--- src/rtl/sha3_padder_if.sv ---
//------------------------------------------------------------------------------
// sha3_padder_if
// Byte-stream input and padded-block output of the SHA-3 padder.
//   in_data/in_valid/in_last/in_flush -> padder, in_ready <- padder
//   block/block_valid/block_last <- padder, block_ready -> padder
// Modports: slave = padder side, master = producer/consumer side.
//------------------------------------------------------------------------------
`timescale 1ns/1ps
interface sha3_padder_if #(
    parameter int unsigned R = 576
);
    logic [7:0]   in_data;
    logic         in_valid;
    logic         in_last;
    logic         in_flush;
    logic         in_ready;
    logic [R-1:0] block;
    logic         block_valid;
    logic         block_ready;
    logic         block_last;

    modport slave (
        input  in_data, in_valid, in_last, in_flush, block_ready,
        output in_ready, block, block_valid, block_last
    );

    modport master (
        output in_data, in_valid, in_last, in_flush, block_ready,
        input  in_ready, block, block_valid, block_last
    );
endinterface

--- src/rtl/sha3_padder.sv ---
//------------------------------------------------------------------------------
// sha3_padder
// Packs a message byte stream into R-bit rate blocks and applies SHA-3
// multi-rate padding (DOMAIN byte, zero fill, final 0x80).
//   clk    : rising-edge clock
//   reset  : asynchronous active-high reset
//   bus    : sha3_padder_if.slave (byte input handshake, block output
//            handshake, block_last marks the final padded block)
// Byte k of a block sits at block[R-1-8k -: 8].
//------------------------------------------------------------------------------
`timescale 1ns/1ps
module sha3_padder #(
    parameter int unsigned D      = 512,
    parameter logic [7:0]  DOMAIN = 8'h06
) (
    input  logic          clk,
    input  logic          reset,
    sha3_padder_if.slave  bus
);
    localparam int unsigned R  = 1600 - 2 * D;
    localparam int unsigned NB = R / 8;
    localparam int unsigned CW = $clog2(NB);

    typedef enum logic [1:0] {
        ST_FILL,
        ST_PAD,
        ST_HOLD
    } state_t;

    state_t               r_state;
    logic [CW-1:0]        r_cnt;
    logic                 r_pend_pad;
    logic                 r_valid;
    logic                 r_last;
    logic [NB-1:0][7:0]   r_mem;

    logic [NB-1:0][7:0]   w_pad;
    logic [R-1:0]         w_block;
    logic                 w_end;
    logic                 w_full;

    // A flush alongside a valid byte simply marks that byte as the last one.
    assign w_end  = bus.in_last | bus.in_flush;
    assign w_full = (r_cnt == CW'(NB - 1));

    // Padded image of the buffer: slots below cnt keep data, the rest are
    // zeroed, DOMAIN lands at slot cnt and 0x80 is OR-ed into the final slot.
    for (genvar g = 0; g < NB; g++) begin : g_pad
        always_comb begin
            w_pad[g] = (r_cnt > CW'(g)) ? r_mem[g] : 8'h00;
            if (r_cnt == CW'(g)) begin
                w_pad[g] = w_pad[g] | DOMAIN;
            end
            if (g == NB - 1) begin
                w_pad[g] = w_pad[g] | 8'h80;
            end
        end
        assign w_block[(NB-1-g)*8 +: 8] = r_mem[g];
    end

    always_ff @(posedge clk or posedge reset) begin
        if (reset) begin
            r_state    <= ST_FILL;
            r_cnt      <= '0;
            r_pend_pad <= 1'b0;
            r_valid    <= 1'b0;
            r_last     <= 1'b0;
            r_mem      <= '0;
        end else begin
            case (r_state)
                ST_FILL: begin
                    if (bus.in_valid) begin
                        r_mem[r_cnt] <= bus.in_data;
                        if (w_full) begin
                            // Block is full of data; a last byte here means
                            // the padding needs a block of its own.
                            r_state    <= ST_HOLD;
                            r_valid    <= 1'b1;
                            r_last     <= 1'b0;
                            r_pend_pad <= w_end;
                        end else begin
                            r_cnt <= r_cnt + 1'b1;
                            if (w_end) begin
                                r_state <= ST_PAD;
                            end
                        end
                    end else if (bus.in_flush) begin
                        r_state <= ST_PAD;
                    end
                end
                ST_PAD: begin
                    r_mem      <= w_pad;
                    r_state    <= ST_HOLD;
                    r_valid    <= 1'b1;
                    r_last     <= 1'b1;
                    r_pend_pad <= 1'b0;
                end
                ST_HOLD: begin
                    if (bus.block_ready) begin
                        r_cnt   <= '0;
                        r_valid <= 1'b0;
                        r_state <= r_pend_pad ? ST_PAD : ST_FILL;
                    end
                end
                default: begin
                    r_state <= ST_FILL;
                end
            endcase
        end
    end

    assign bus.in_ready    = (r_state == ST_FILL) && !reset;
    assign bus.block       = w_block;
    assign bus.block_valid = r_valid;
    assign bus.block_last  = r_last;

endmodule

--- src/flat_wrapper.sv ---
// flat-port wrapper written by rule: the top's interface ports become plain ports
module sha3_padder_flat 
#(
    parameter int unsigned D      = 512,
    parameter logic [7:0]  DOMAIN = 8'h06
)
  (clk, reset, bus_in_data, bus_in_valid, bus_in_last, bus_in_flush, bus_block_ready, bus_in_ready, bus_block, bus_block_valid, bus_block_last);
  sha3_padder_if #(.R(((72) * 8))) bus_i ();
  input  logic clk;
  input  logic reset;
  input wire logic [$bits(bus_i.in_data)-1:0] bus_in_data;
  input wire logic [$bits(bus_i.in_valid)-1:0] bus_in_valid;
  input wire logic [$bits(bus_i.in_last)-1:0] bus_in_last;
  input wire logic [$bits(bus_i.in_flush)-1:0] bus_in_flush;
  input wire logic [$bits(bus_i.block_ready)-1:0] bus_block_ready;
  output wire logic [$bits(bus_i.in_ready)-1:0] bus_in_ready;
  output wire logic [$bits(bus_i.block)-1:0] bus_block;
  output wire logic [$bits(bus_i.block_valid)-1:0] bus_block_valid;
  output wire logic [$bits(bus_i.block_last)-1:0] bus_block_last;
  assign bus_i.in_data = bus_in_data;
  assign bus_i.in_valid = bus_in_valid;
  assign bus_i.in_last = bus_in_last;
  assign bus_i.in_flush = bus_in_flush;
  assign bus_i.block_ready = bus_block_ready;
  assign bus_in_ready = bus_i.in_ready;
  assign bus_block = bus_i.block;
  assign bus_block_valid = bus_i.block_valid;
  assign bus_block_last = bus_i.block_last;
  sha3_padder #(.D(D), .DOMAIN(DOMAIN)) u_core (.clk(clk), .reset(reset), .bus(bus_i));
endmodule
--- config.mk ---
export PLATFORM = asap7
export DESIGN_NAME = sha3_padder_flat
export DESIGN_NICKNAME = d
export VERILOG_FILES = /design/src/rtl/sha3_padder_if.sv /design/src/rtl/sha3_padder.sv /design/src/flat_wrapper.sv
export SDC_FILE = /design/constraint.sdc
export NUM_CORES = 1
export LEC_CHECK = 0
export BUFFER_PORTS_ARGS = -buffer_cell BUFx2_ASAP7_75t_R
export CAP_MARGIN = 20
export CORE_AREA = 1 1 32.9 33.1
export CORNER = BC
export DETAILED_ROUTE_END_ITERATION = 7
export DIE_AREA = 0 0 33.9 34.1
export GPL_ROUTABILITY_DRIVEN = 0
export GPL_TIMING_DRIVEN = 0
export PLACE_DENSITY_LB_ADDON = 0.12
export SLEW_MARGIN = 20
export SYNTH_ARGS = -nofsm -noshare
export SYNTH_HDL_FRONTEND = slang
export SYNTH_SLANG_ARGS = --single-unit
--- constraint.sdc ---
# times in ps, capacitances in fF
create_clock -name clk -period 1860 [get_ports clk]
set_input_delay 93 -clock clk [delete_from_list [all_inputs] [get_ports clk]]
set_output_delay 93 -clock clk [all_outputs]
set_load 1 [all_outputs]
--- asap7_excerpts/config.mk ---
# Excerpt of asap7/config.mk
# A value set with ?= is a default, which the design's own settings replace.
export DONT_USE_CELLS          = *x1p*_ASAP7* *xp*_ASAP7*
export DONT_USE_CELLS          += SDF* ICG*
export PLACE_DENSITY ?= 0.60
export MIN_ROUTING_LAYER       ?= M2
export MIN_CLK_ROUTING_LAYER   ?= M4
export MAX_ROUTING_LAYER       ?= M7
--- asap7_excerpts/tech.lef ---
# Excerpt of asap7/lef/asap7_tech_1x_201209.lef
LAYER M2
  TYPE ROUTING ;
  DIRECTION HORIZONTAL ;
  WIDTH 0.018 ;
  PITCH 0.045 0.036 ;
END M2
LAYER M3
  TYPE ROUTING ;
  DIRECTION VERTICAL ;
  PITCH 0.036 ;
  WIDTH 0.018 ;
END M3
LAYER M4
  TYPE ROUTING ;
  DIRECTION HORIZONTAL ;
  PITCH 0.048 ;
  WIDTH 0.024 ;
END M4
LAYER M5
  TYPE ROUTING ;
  DIRECTION VERTICAL ;
  PITCH 0.048 ;
  WIDTH 0.024 ;
END M5
LAYER M6
  TYPE ROUTING ;
  DIRECTION HORIZONTAL ;
  PITCH 0.064 ;
  WIDTH 0.032 ;
END M6
LAYER M7
  TYPE ROUTING ;
  DIRECTION VERTICAL ;
  PITCH 0.064 ;
  WIDTH 0.032 ;
  TYPE ROUTING ;
  DIRECTION VERTICAL ;
END M7
# Excerpt of asap7/lef/asap7sc7p5t_28_R_1x_220121a.lef
SITE asap7sc7p5t
  CLASS CORE ;
  SIZE 0.054 BY 0.270 ;
END asap7sc7p5t
--- asap7_excerpts/setRC.tcl ---
# Excerpt of asap7/setRC.tcl
# kohm/um and fF/um, for estimates until the routed wires are extracted.
set_layer_rc -layer M2 -resistance 4.62311E-02 -capacitance 1.84542E-01
set_layer_rc -layer M3 -resistance 3.63251E-02 -capacitance 1.53955E-01
set_layer_rc -layer M4 -resistance 2.03083E-02 -capacitance 1.89434E-01
set_layer_rc -layer M5 -resistance 1.93005E-02 -capacitance 1.71593E-01
set_layer_rc -layer M6 -resistance 1.18619E-02 -capacitance 1.76146E-01
set_layer_rc -layer M7 -resistance 1.25311E-02 -capacitance 1.47030E-01
set_wire_rc -signal -resistance 3.23151E-02 -capacitance 1.73323E-01
set_wire_rc -clock -resistance 5.13971E-02 -capacitance 1.44549E-01
--- asap7_excerpts/cells.lib ---
/* An excerpt, not the whole library; the values are those that the flow read. It holds, for a
   selection of cell families, the type with the most instances after synthesis. It also covers part
   of the worst setup path after layout. Some of that path's arcs have their delay table, in full.
   The other tables are samples, cut to their first index points. Units and nominal conditions, the
   same in each file, are given once. Other cells, attributes and tables are omitted. */
/* asap7/lib/NLDM/asap7sc7p5t_INVBUF_RVT_FF_nldm_220122.lib.gz */
library (asap7sc7p5t_INVBUF_RVT_FF_nldm_211120) {
  delay_model : table_lookup;
  capacitive_load_unit (1,ff);
  leakage_power_unit : "1pW";
  time_unit : "1ps";
  voltage_unit : "1V";
  nom_temperature : 0;
  nom_voltage : 0.77;
  operating_conditions (PVT_0P77V_0C) {
    process : 1;
    temperature : 0;
    voltage : 0.77;
  }
  lu_table_template (delay_template_7x7_x1) {
    variable_1 : input_net_transition;
    variable_2 : total_output_net_capacitance;
  }
  cell (BUFx16f_ASAP7_75t_R) {
    area : 0.32076;
    pin (Y) {
      direction : output;
      function : "A";
      timing () {
        related_pin : "A";
        timing_sense : positive_unate;
        timing_type : combinational;
        cell_fall (delay_template_7x7_x1) {
          index_1 ("5, 10, 20, 40, 80, 160, 320");
          index_2 ("11.52, 23.04, 46.08, 92.16, 184.32, 368.64, 737.28");
          values ( \
            "15.4053, 17.999, 22.4771, 30.6603, 46.48, 77.8722, 140.54", \
            "17.0879, 19.6877, 24.1562, 32.3542, 48.1781, 79.5709, 142.238", \
            "20.2969, 22.8944, 27.3679, 35.5631, 51.3847, 82.7892, 145.46", \
            "25.4701, 28.1617, 32.7089, 40.966, 56.8018, 88.1739, 150.842", \
            "32.6718, 35.5343, 40.2297, 48.6164, 64.4996, 96.0238, 158.592", \
            "42.729, 45.7778, 50.755, 59.3218, 75.3226, 106.664, 169.523", \
            "56.9283, 60.3808, 65.7906, 74.7823, 90.9031, 122.372, 184.651" \
          );
        }
      }
    }
    pin (A) {
      direction : input;
      capacitance : 2.5975;
    }
  }
  cell (INVx1_ASAP7_75t_R) {
    area : 0.04374;
    leakage_power () {
      value : 32.6162;
    }
    pin (Y) {
      direction : output;
      function : "!A";
    }
    pin (A) {
      direction : input;
      capacitance : 0.683716;
    }
  }
  cell (INVx3_ASAP7_75t_R) {
    area : 0.0729;
    pin (Y) {
      direction : output;
      function : "!A";
      timing () {
        related_pin : "A";
        timing_sense : negative_unate;
        timing_type : combinational;
        cell_fall (delay_template_7x7_x1) {
          index_1 ("5, 10, 20, 40, 80, 160, 320");
          index_2 ("1.44, 2.88, 5.76, 11.52, 23.04, 46.08, 92.16");
          values ( \
            "3.94595, 5.15738, 7.41293, 11.901, 20.8236, 38.685, 74.3975", \
            "4.88319, 6.47355, 8.99894, 13.435, 22.4194, 40.3153, 75.9561", \
            "6.05869, 8.23703, 11.5694, 16.7122, 25.6521, 43.4184, 79.0566", \
            "7.5174, 10.3766, 14.8628, 21.7159, 32.1808, 49.7489, 85.6011", \
            "9.16174, 12.9761, 18.9832, 28.1473, 41.9186, 62.8259, 98.5197", \
            "10.7417, 15.8353, 23.78, 36.1412, 54.7289, 82.2742, 124.39", \
            "11.5176, 18.3699, 29.0326, 45.4385, 70.5542, 107.662, 162.674" \
          );
        }
      }
    }
    pin (A) {
      direction : input;
      capacitance : 1.95945;
    }
  }
}
/* asap7/lib/NLDM/asap7sc7p5t_OA_RVT_FF_nldm_211120.lib.gz */
library (asap7sc7p5t_OA_RVT_FF_nldm_211120) {
  power_lut_template (power_template_7x7_x1) {
    variable_1 : input_transition_time;
    variable_2 : total_output_net_capacitance;
  }
  cell (OAI22x1_ASAP7_75t_R) {
    area : 0.1458;
    leakage_power () {
      value : 120.078;
    }
    pin (Y) {
      direction : output;
      function : "(!A1 * !A2) + (!B1 * !B2)";
      internal_power () {
        related_pin : "B2";
        when : "(!A1 * A2 * !B1)";
        rise_power (power_template_7x7_x1) {
          index_1 ("5, 10");
          index_2 ("0.72, 1.44");
          values ( \
            "0.504092, 0.50543", \
            "0.495454, 0.495867" \
          );
        }
      }
    }
    pin (A1) {
      direction : input;
      capacitance : 1.19764;
    }
    pin (A2) {
      direction : input;
      capacitance : 1.33519;
    }
    pin (B1) {
      direction : input;
      capacitance : 1.10439;
    }
    pin (B2) {
      direction : input;
      capacitance : 1.24926;
    }
  }
}
/* asap7/lib/NLDM/asap7sc7p5t_SEQ_RVT_FF_nldm_220123.lib */
library (asap7sc7p5t_SEQ_RVT_FF_nldm_220123) {
  power_lut_template (passive_power_template_7x1) {
    variable_1 : input_transition_time;
  }
  cell (DFFASRHQNx1_ASAP7_75t_R) {
    area : 0.37908;
    leakage_power () {
      value : 190.671;
    }
    pin (QN) {
      direction : output;
      function : "IQN";
    }
    pin (CLK) {
      direction : input;
      capacitance : 0.503152;
      internal_power () {
        when : "(!D * !RESETN * !SETN * !QN)";
        rise_power (passive_power_template_7x1) {
          index_1 ("5, 10, 20");
          values ( \
            "0.3345, 0.32966, 0.324972" \
          );
        }
      }
    }
    pin (D) {
      direction : input;
      capacitance : 0.623429;
    }
    pin (RESETN) {
      direction : input;
      capacitance : 0.802909;
    }
    pin (SETN) {
      direction : input;
      capacitance : 1.16446;
    }
    ff (IQN,IQNN) {
      clear : "!SETN";
      clocked_on : "CLK";
      next_state : "!D";
      preset : "!RESETN";
    }
  }
}
Cells and area after synthesis, for the excerpt's cell types
{"cell_type": "DFFASRHQNx1", "count": 588, "total_area_um2": 222.899}
{"cell_type": "INVx1", "count": 588, "total_area_um2": 25.719}
{"cell_type": "OAI22x1", "count": 328, "total_area_um2": 47.822}
{"cell_type": "types not in the excerpt (44)", "count": 1084, "total_area_um2": 106.857}
{"cell_type": "all cells", "count": 2588, "total_area_um2": 403.297}

Slew, load and delay along the final worst setup path
Extracted parasitics: loads include the wires, and delays are computed at the effective capacitance, not at the whole load.
{"block": "layout_launch", "kind": "in2out", "input_arrival_ps": 93.0}
{"cell_type": "BUFx2", "arc": "A->Y", "edges": "rise->rise", "input_wire_delay_ps": 0.1, "input_transition_ps": 0.2, "fanout": 1, "load_fF": 2.00, "cell_delay_ps": 12.2}
{"cell_type": "INVx3", "arc": "A->Y", "edges": "rise->fall", "input_wire_delay_ps": 0.1, "input_transition_ps": 9.3, "fanout": 27, "load_fF": 29.89, "cell_delay_ps": 20.8}
{"cell_type": "BUFx16f", "arc": "A->Y", "edges": "fall->fall", "input_wire_delay_ps": 2.6, "input_transition_ps": 59.3, "fanout": 43, "load_fF": 43.31, "cell_delay_ps": 29.7}
{"cell_type": "BUFx16f", "arc": "A->Y", "edges": "fall->fall", "input_wire_delay_ps": 10.0, "input_transition_ps": 41.6, "fanout": 47, "load_fF": 45.30, "cell_delay_ps": 27.4}
{"cell_type": "BUFx16f", "arc": "A->Y", "edges": "fall->fall", "input_wire_delay_ps": 11.7, "input_transition_ps": 45.1, "fanout": 36, "load_fF": 38.14, "cell_delay_ps": 26.3}
{"cell_type": "BUFx16f", "arc": "A->Y", "edges": "fall->fall", "input_wire_delay_ps": 8.7, "input_transition_ps": 36.5, "fanout": 29, "load_fF": 33.48, "cell_delay_ps": 24.1}
{"cell_type": "BUFx16f", "arc": "A->Y", "edges": "fall->fall", "input_wire_delay_ps": 10.0, "input_transition_ps": 38.2, "fanout": 39, "load_fF": 41.29, "cell_delay_ps": 25.2}
{"cell_type": "AND2x2", "arc": "A->Y", "edges": "fall->fall", "input_wire_delay_ps": 16.1, "input_transition_ps": 56.8, "fanout": 1, "load_fF": 0.84, "cell_delay_ps": 27.2}
{"cell_type": "BUFx2", "arc": "A->Y", "edges": "fall->fall", "input_wire_delay_ps": 0.1, "input_transition_ps": 7.5, "fanout": 1, "load_fF": 2.94, "cell_delay_ps": 16.2}
{"block": "layout_capture", "t_arrival_ps": 362.2, "t_required_ps": 1767.0, "setup_slack_ps": 1404.8}

==> out/qor.yml <==
skew_ps: 10.7
rr_worst_depth: 7
async_reset_ff_frac: 1.00
cts_tree: "done"
antenna_cells: 0
cts_hold_buf: 0
vias: 31800
reg2reg_from: "u_core.r_state[0]"
mostFrequentLayoutCells: "BUFx2 (702), DFFASRHQNx1 (588), TIEHIx1 (588), INVx1 (587), OAI22x1 (328)"
layout_commonest_cell: "BUFx2"
tightest_slew_ps: 114
detail_route.vias_per_cell: 7.71
p_leak_uw: 0.226
timing.rr.end: "u_core.bus.block[142]"
drcViolationCount: 0
syn_area_um2: 403
core_um2: 1020
synth_xor_xnor_area_share: 0
cts_setup_buffers: 0
clk_latency_ps: 82
cts-root-buf: "BUFx8"
grt_pass1_wl_um: 18600
finalHoldViolCount: 0
synth_seq_cells: 588
fp-row-count: 118
ant_nets: 0
synth-adder-area-share: 0
initial_utilization: 0.397
cts.sink_count: 588
fin_ws_ps: 1405
cts_buffers: 31
slowest_stage: "BUFx16f"
ys.flop_type: "DFFASRHQNx1"
status: "finished clean"
dpl.hpwl_um: 10200
drt_iter0_drc: 797
cts_buffer_depth: 3
critPathArrivalTime_ps: 362
cp_num_buf_inv: 8
fillerInstances: 5547
cp.required_ps: 1767
endpoint_kind: "output pin"
ys_warn_count: 1
worstPathCellList: "BUFx2 -> INVx3 -> BUFx16f -> BUFx16f -> BUFx16f -> BUFx16f -> BUFx16f -> AND2x2 -> BUFx2"
grt_max_degree: 50
start_kind: "input pin"
critPathTopFamily: "buffers and inverters"
rsz0062_at_grt: "false"
timing.reg2reg.setup_slack_ps: 1585
power.density_nw_per_um2: 2600
peakVddDrop_v: 0.00103
cts_htree_levels: 1
max_slew_margin: 0.642
synth-simple-area-share: 0.113
hold_ws_ps: 24.4
wl_per_cell_um: 3.23
track_usage: 0.133
cts-resized-gates: 0
route.m3.wl_um: 6330
dr.pass1.iters: 4
setup_violations: 0
io_pins: 593
overflow: 0
synth_comb_area_leader: "compound AO/OA/AOI/OAI gates"
drt-total-wl_um: 13300
path_common_cell: "BUFx16f"
period_share: 0.245
die_x_um: 33.9
finalMaxSlewViolations: 0
crit_path_max_fanout: 47
maxCapViolCount: 0
slowest_delay_ps: 30
die_area_um2: 1160
nNetsFinal: 3823
ys_types: 47
finalWorstPathRequiredPeriod_ps: 455
drive_gt1_frac: 0.262
fp.dieH_um: 34.1
hp-class: "in -> async"
syn_avg_cell_area_um2: 0.156
pre_cts_ws_ps: 1426
syn_inst: 2588
synth-seq-area-share: 0.553
m4_length_um: 1640
path_class: "in -> out"
port_buffers: 586
clk_pin_slew_ps: 15
m2_length_um: 4870
fmax_mhz: 2200
synth-compound-area-share: 0.230
areaGrowthSynthToFinish_pct: 23.6
grt_pass1_vias: 26700
metal layers:
metal	GRT usage	part of all wire	vias to the layer above
M6	0.000477	0.00053	0
M2	0.317	0.37	18400
M1	-	-	10500
M5	0.0262	0.036	8
M7	0	0	-
M3	0.265	0.48	2519
M4	0.0468	0.12	450
cells in the mapped netlist, types with 4 or more instances:
cell type	count	share of area
AND4x1	44	0.011
BUFx4f	5	0.0014
BUFx2	114	0.021
OA211x2	10	0.0029
OA33x2	6	0.0022
INVx1	588	0.064
OR4x1	32	0.0081
AOI21x1	40	0.012
NAND2x1	55	0.012
AND5x1	8	0.0023
AND2x4	4	0.0014
BUFx6f	10	0.0036
OR2x2	27	0.0059
NOR2x1	22	0.0048
AND2x2	44	0.0095
DFFASRHQNx1	588	0.55
OAI22x1	328	0.12
AND3x1	70	0.015
BUFx3	67	0.015
OR5x1	11	0.0032
OR3x1	128	0.028
NAND2x2	21	0.0076
AO32x1	45	0.013
OA21x2	21	0.0053
AO22x1	7	0.0023
OAI21x1	126	0.036
AOI22x1	7	0.0025
AO21x1	133	0.029
state kept, by name, summed over array words and instances, names as in the netlist:
| name | count |
|---|---|
| u_core.bus.block_last | 1 |
| u_core.bus.block_valid | 1 |
| u_core.r_state | 2 |
| u_core.r_pend_pad | 1 |
| u_core.bus.block | 576 |
| u_core.r_cnt | 7 |
power breakdown:
group | leakage [µW] | internal [µW] | total (µW) | switching (µW)
Sequential | 0.0592 | 350 | 384 | 33.4
Combinational | 0.155 | 172 | 560 | 388
Clock | 0.0121 | 177 | 352 | 175
worst reg2reg max path: stages, from the launching register on:
cell and delay (ps):
DFFASRHQNx1 42, BUFx4f 20, INVx4 13, NAND2x1 28
NAND2x1 45, BUFx2 55, BUFx3 33, OAI22x1 20
worst max-delay path by stage:
| stage | start | to | slack (ps) | cells past startpoint |
|---|---|---|---|---|
| CTS | reset | bus_in_ready | 1420 | 9 |
| global placement | reset | bus_in_ready | -161 | 4 |
| floorplan | reset | bus_in_ready | 328 | 2 |
| finish | reset | bus_in_ready | 1405 | 9 |
| detailed placement | reset | bus_in_ready | 1426 | 9 |
| global route | reset | bus_in_ready | 1375 | 9 |
metrics by stage:
stage          TNS, ps   util  instances  area [µm²]  total power (µW)
6_report             0  0.491       4127         498              1300
5_1_grt              0  0.491       4127         498              1330
4_1_cts              0  0.491       4127         498              1300
3_5_place_dp         0  0.478       4072         485               947
3_3_place_gp      -161  0.473       4057         480               949
2_1_floorplan        0      -       3175         429               796
area by class of cell:
class                   count  area, µm²  share of cell area
clock inverters            13       1.87             0.00374
clock buffers              42       11.3              0.0228
inverters                 591       26.0              0.0521
flip-flops and latches    588        223               0.447
plain buffers             197       16.5              0.0331
tie cells                 588       25.7              0.0516
multi-input cells        1211        138               0.277
repair buffers            601       47.5              0.0954
well taps                 296       8.63              0.0173
kinds of logic (layout without fill, tap and decap cells):
| logic type | Yosys count | after routing |
|---|---|---|
| AOI/OAI and AO/OA | 736 | 736 |
| buffers and inverters | 788 | 1444 |
| and+or+nand+nor | 475 | 475 |
| DFF | 588 | 588 |
| other | 1 | 588 |
No activity file was read; power rests on OpenSTA's default activity.
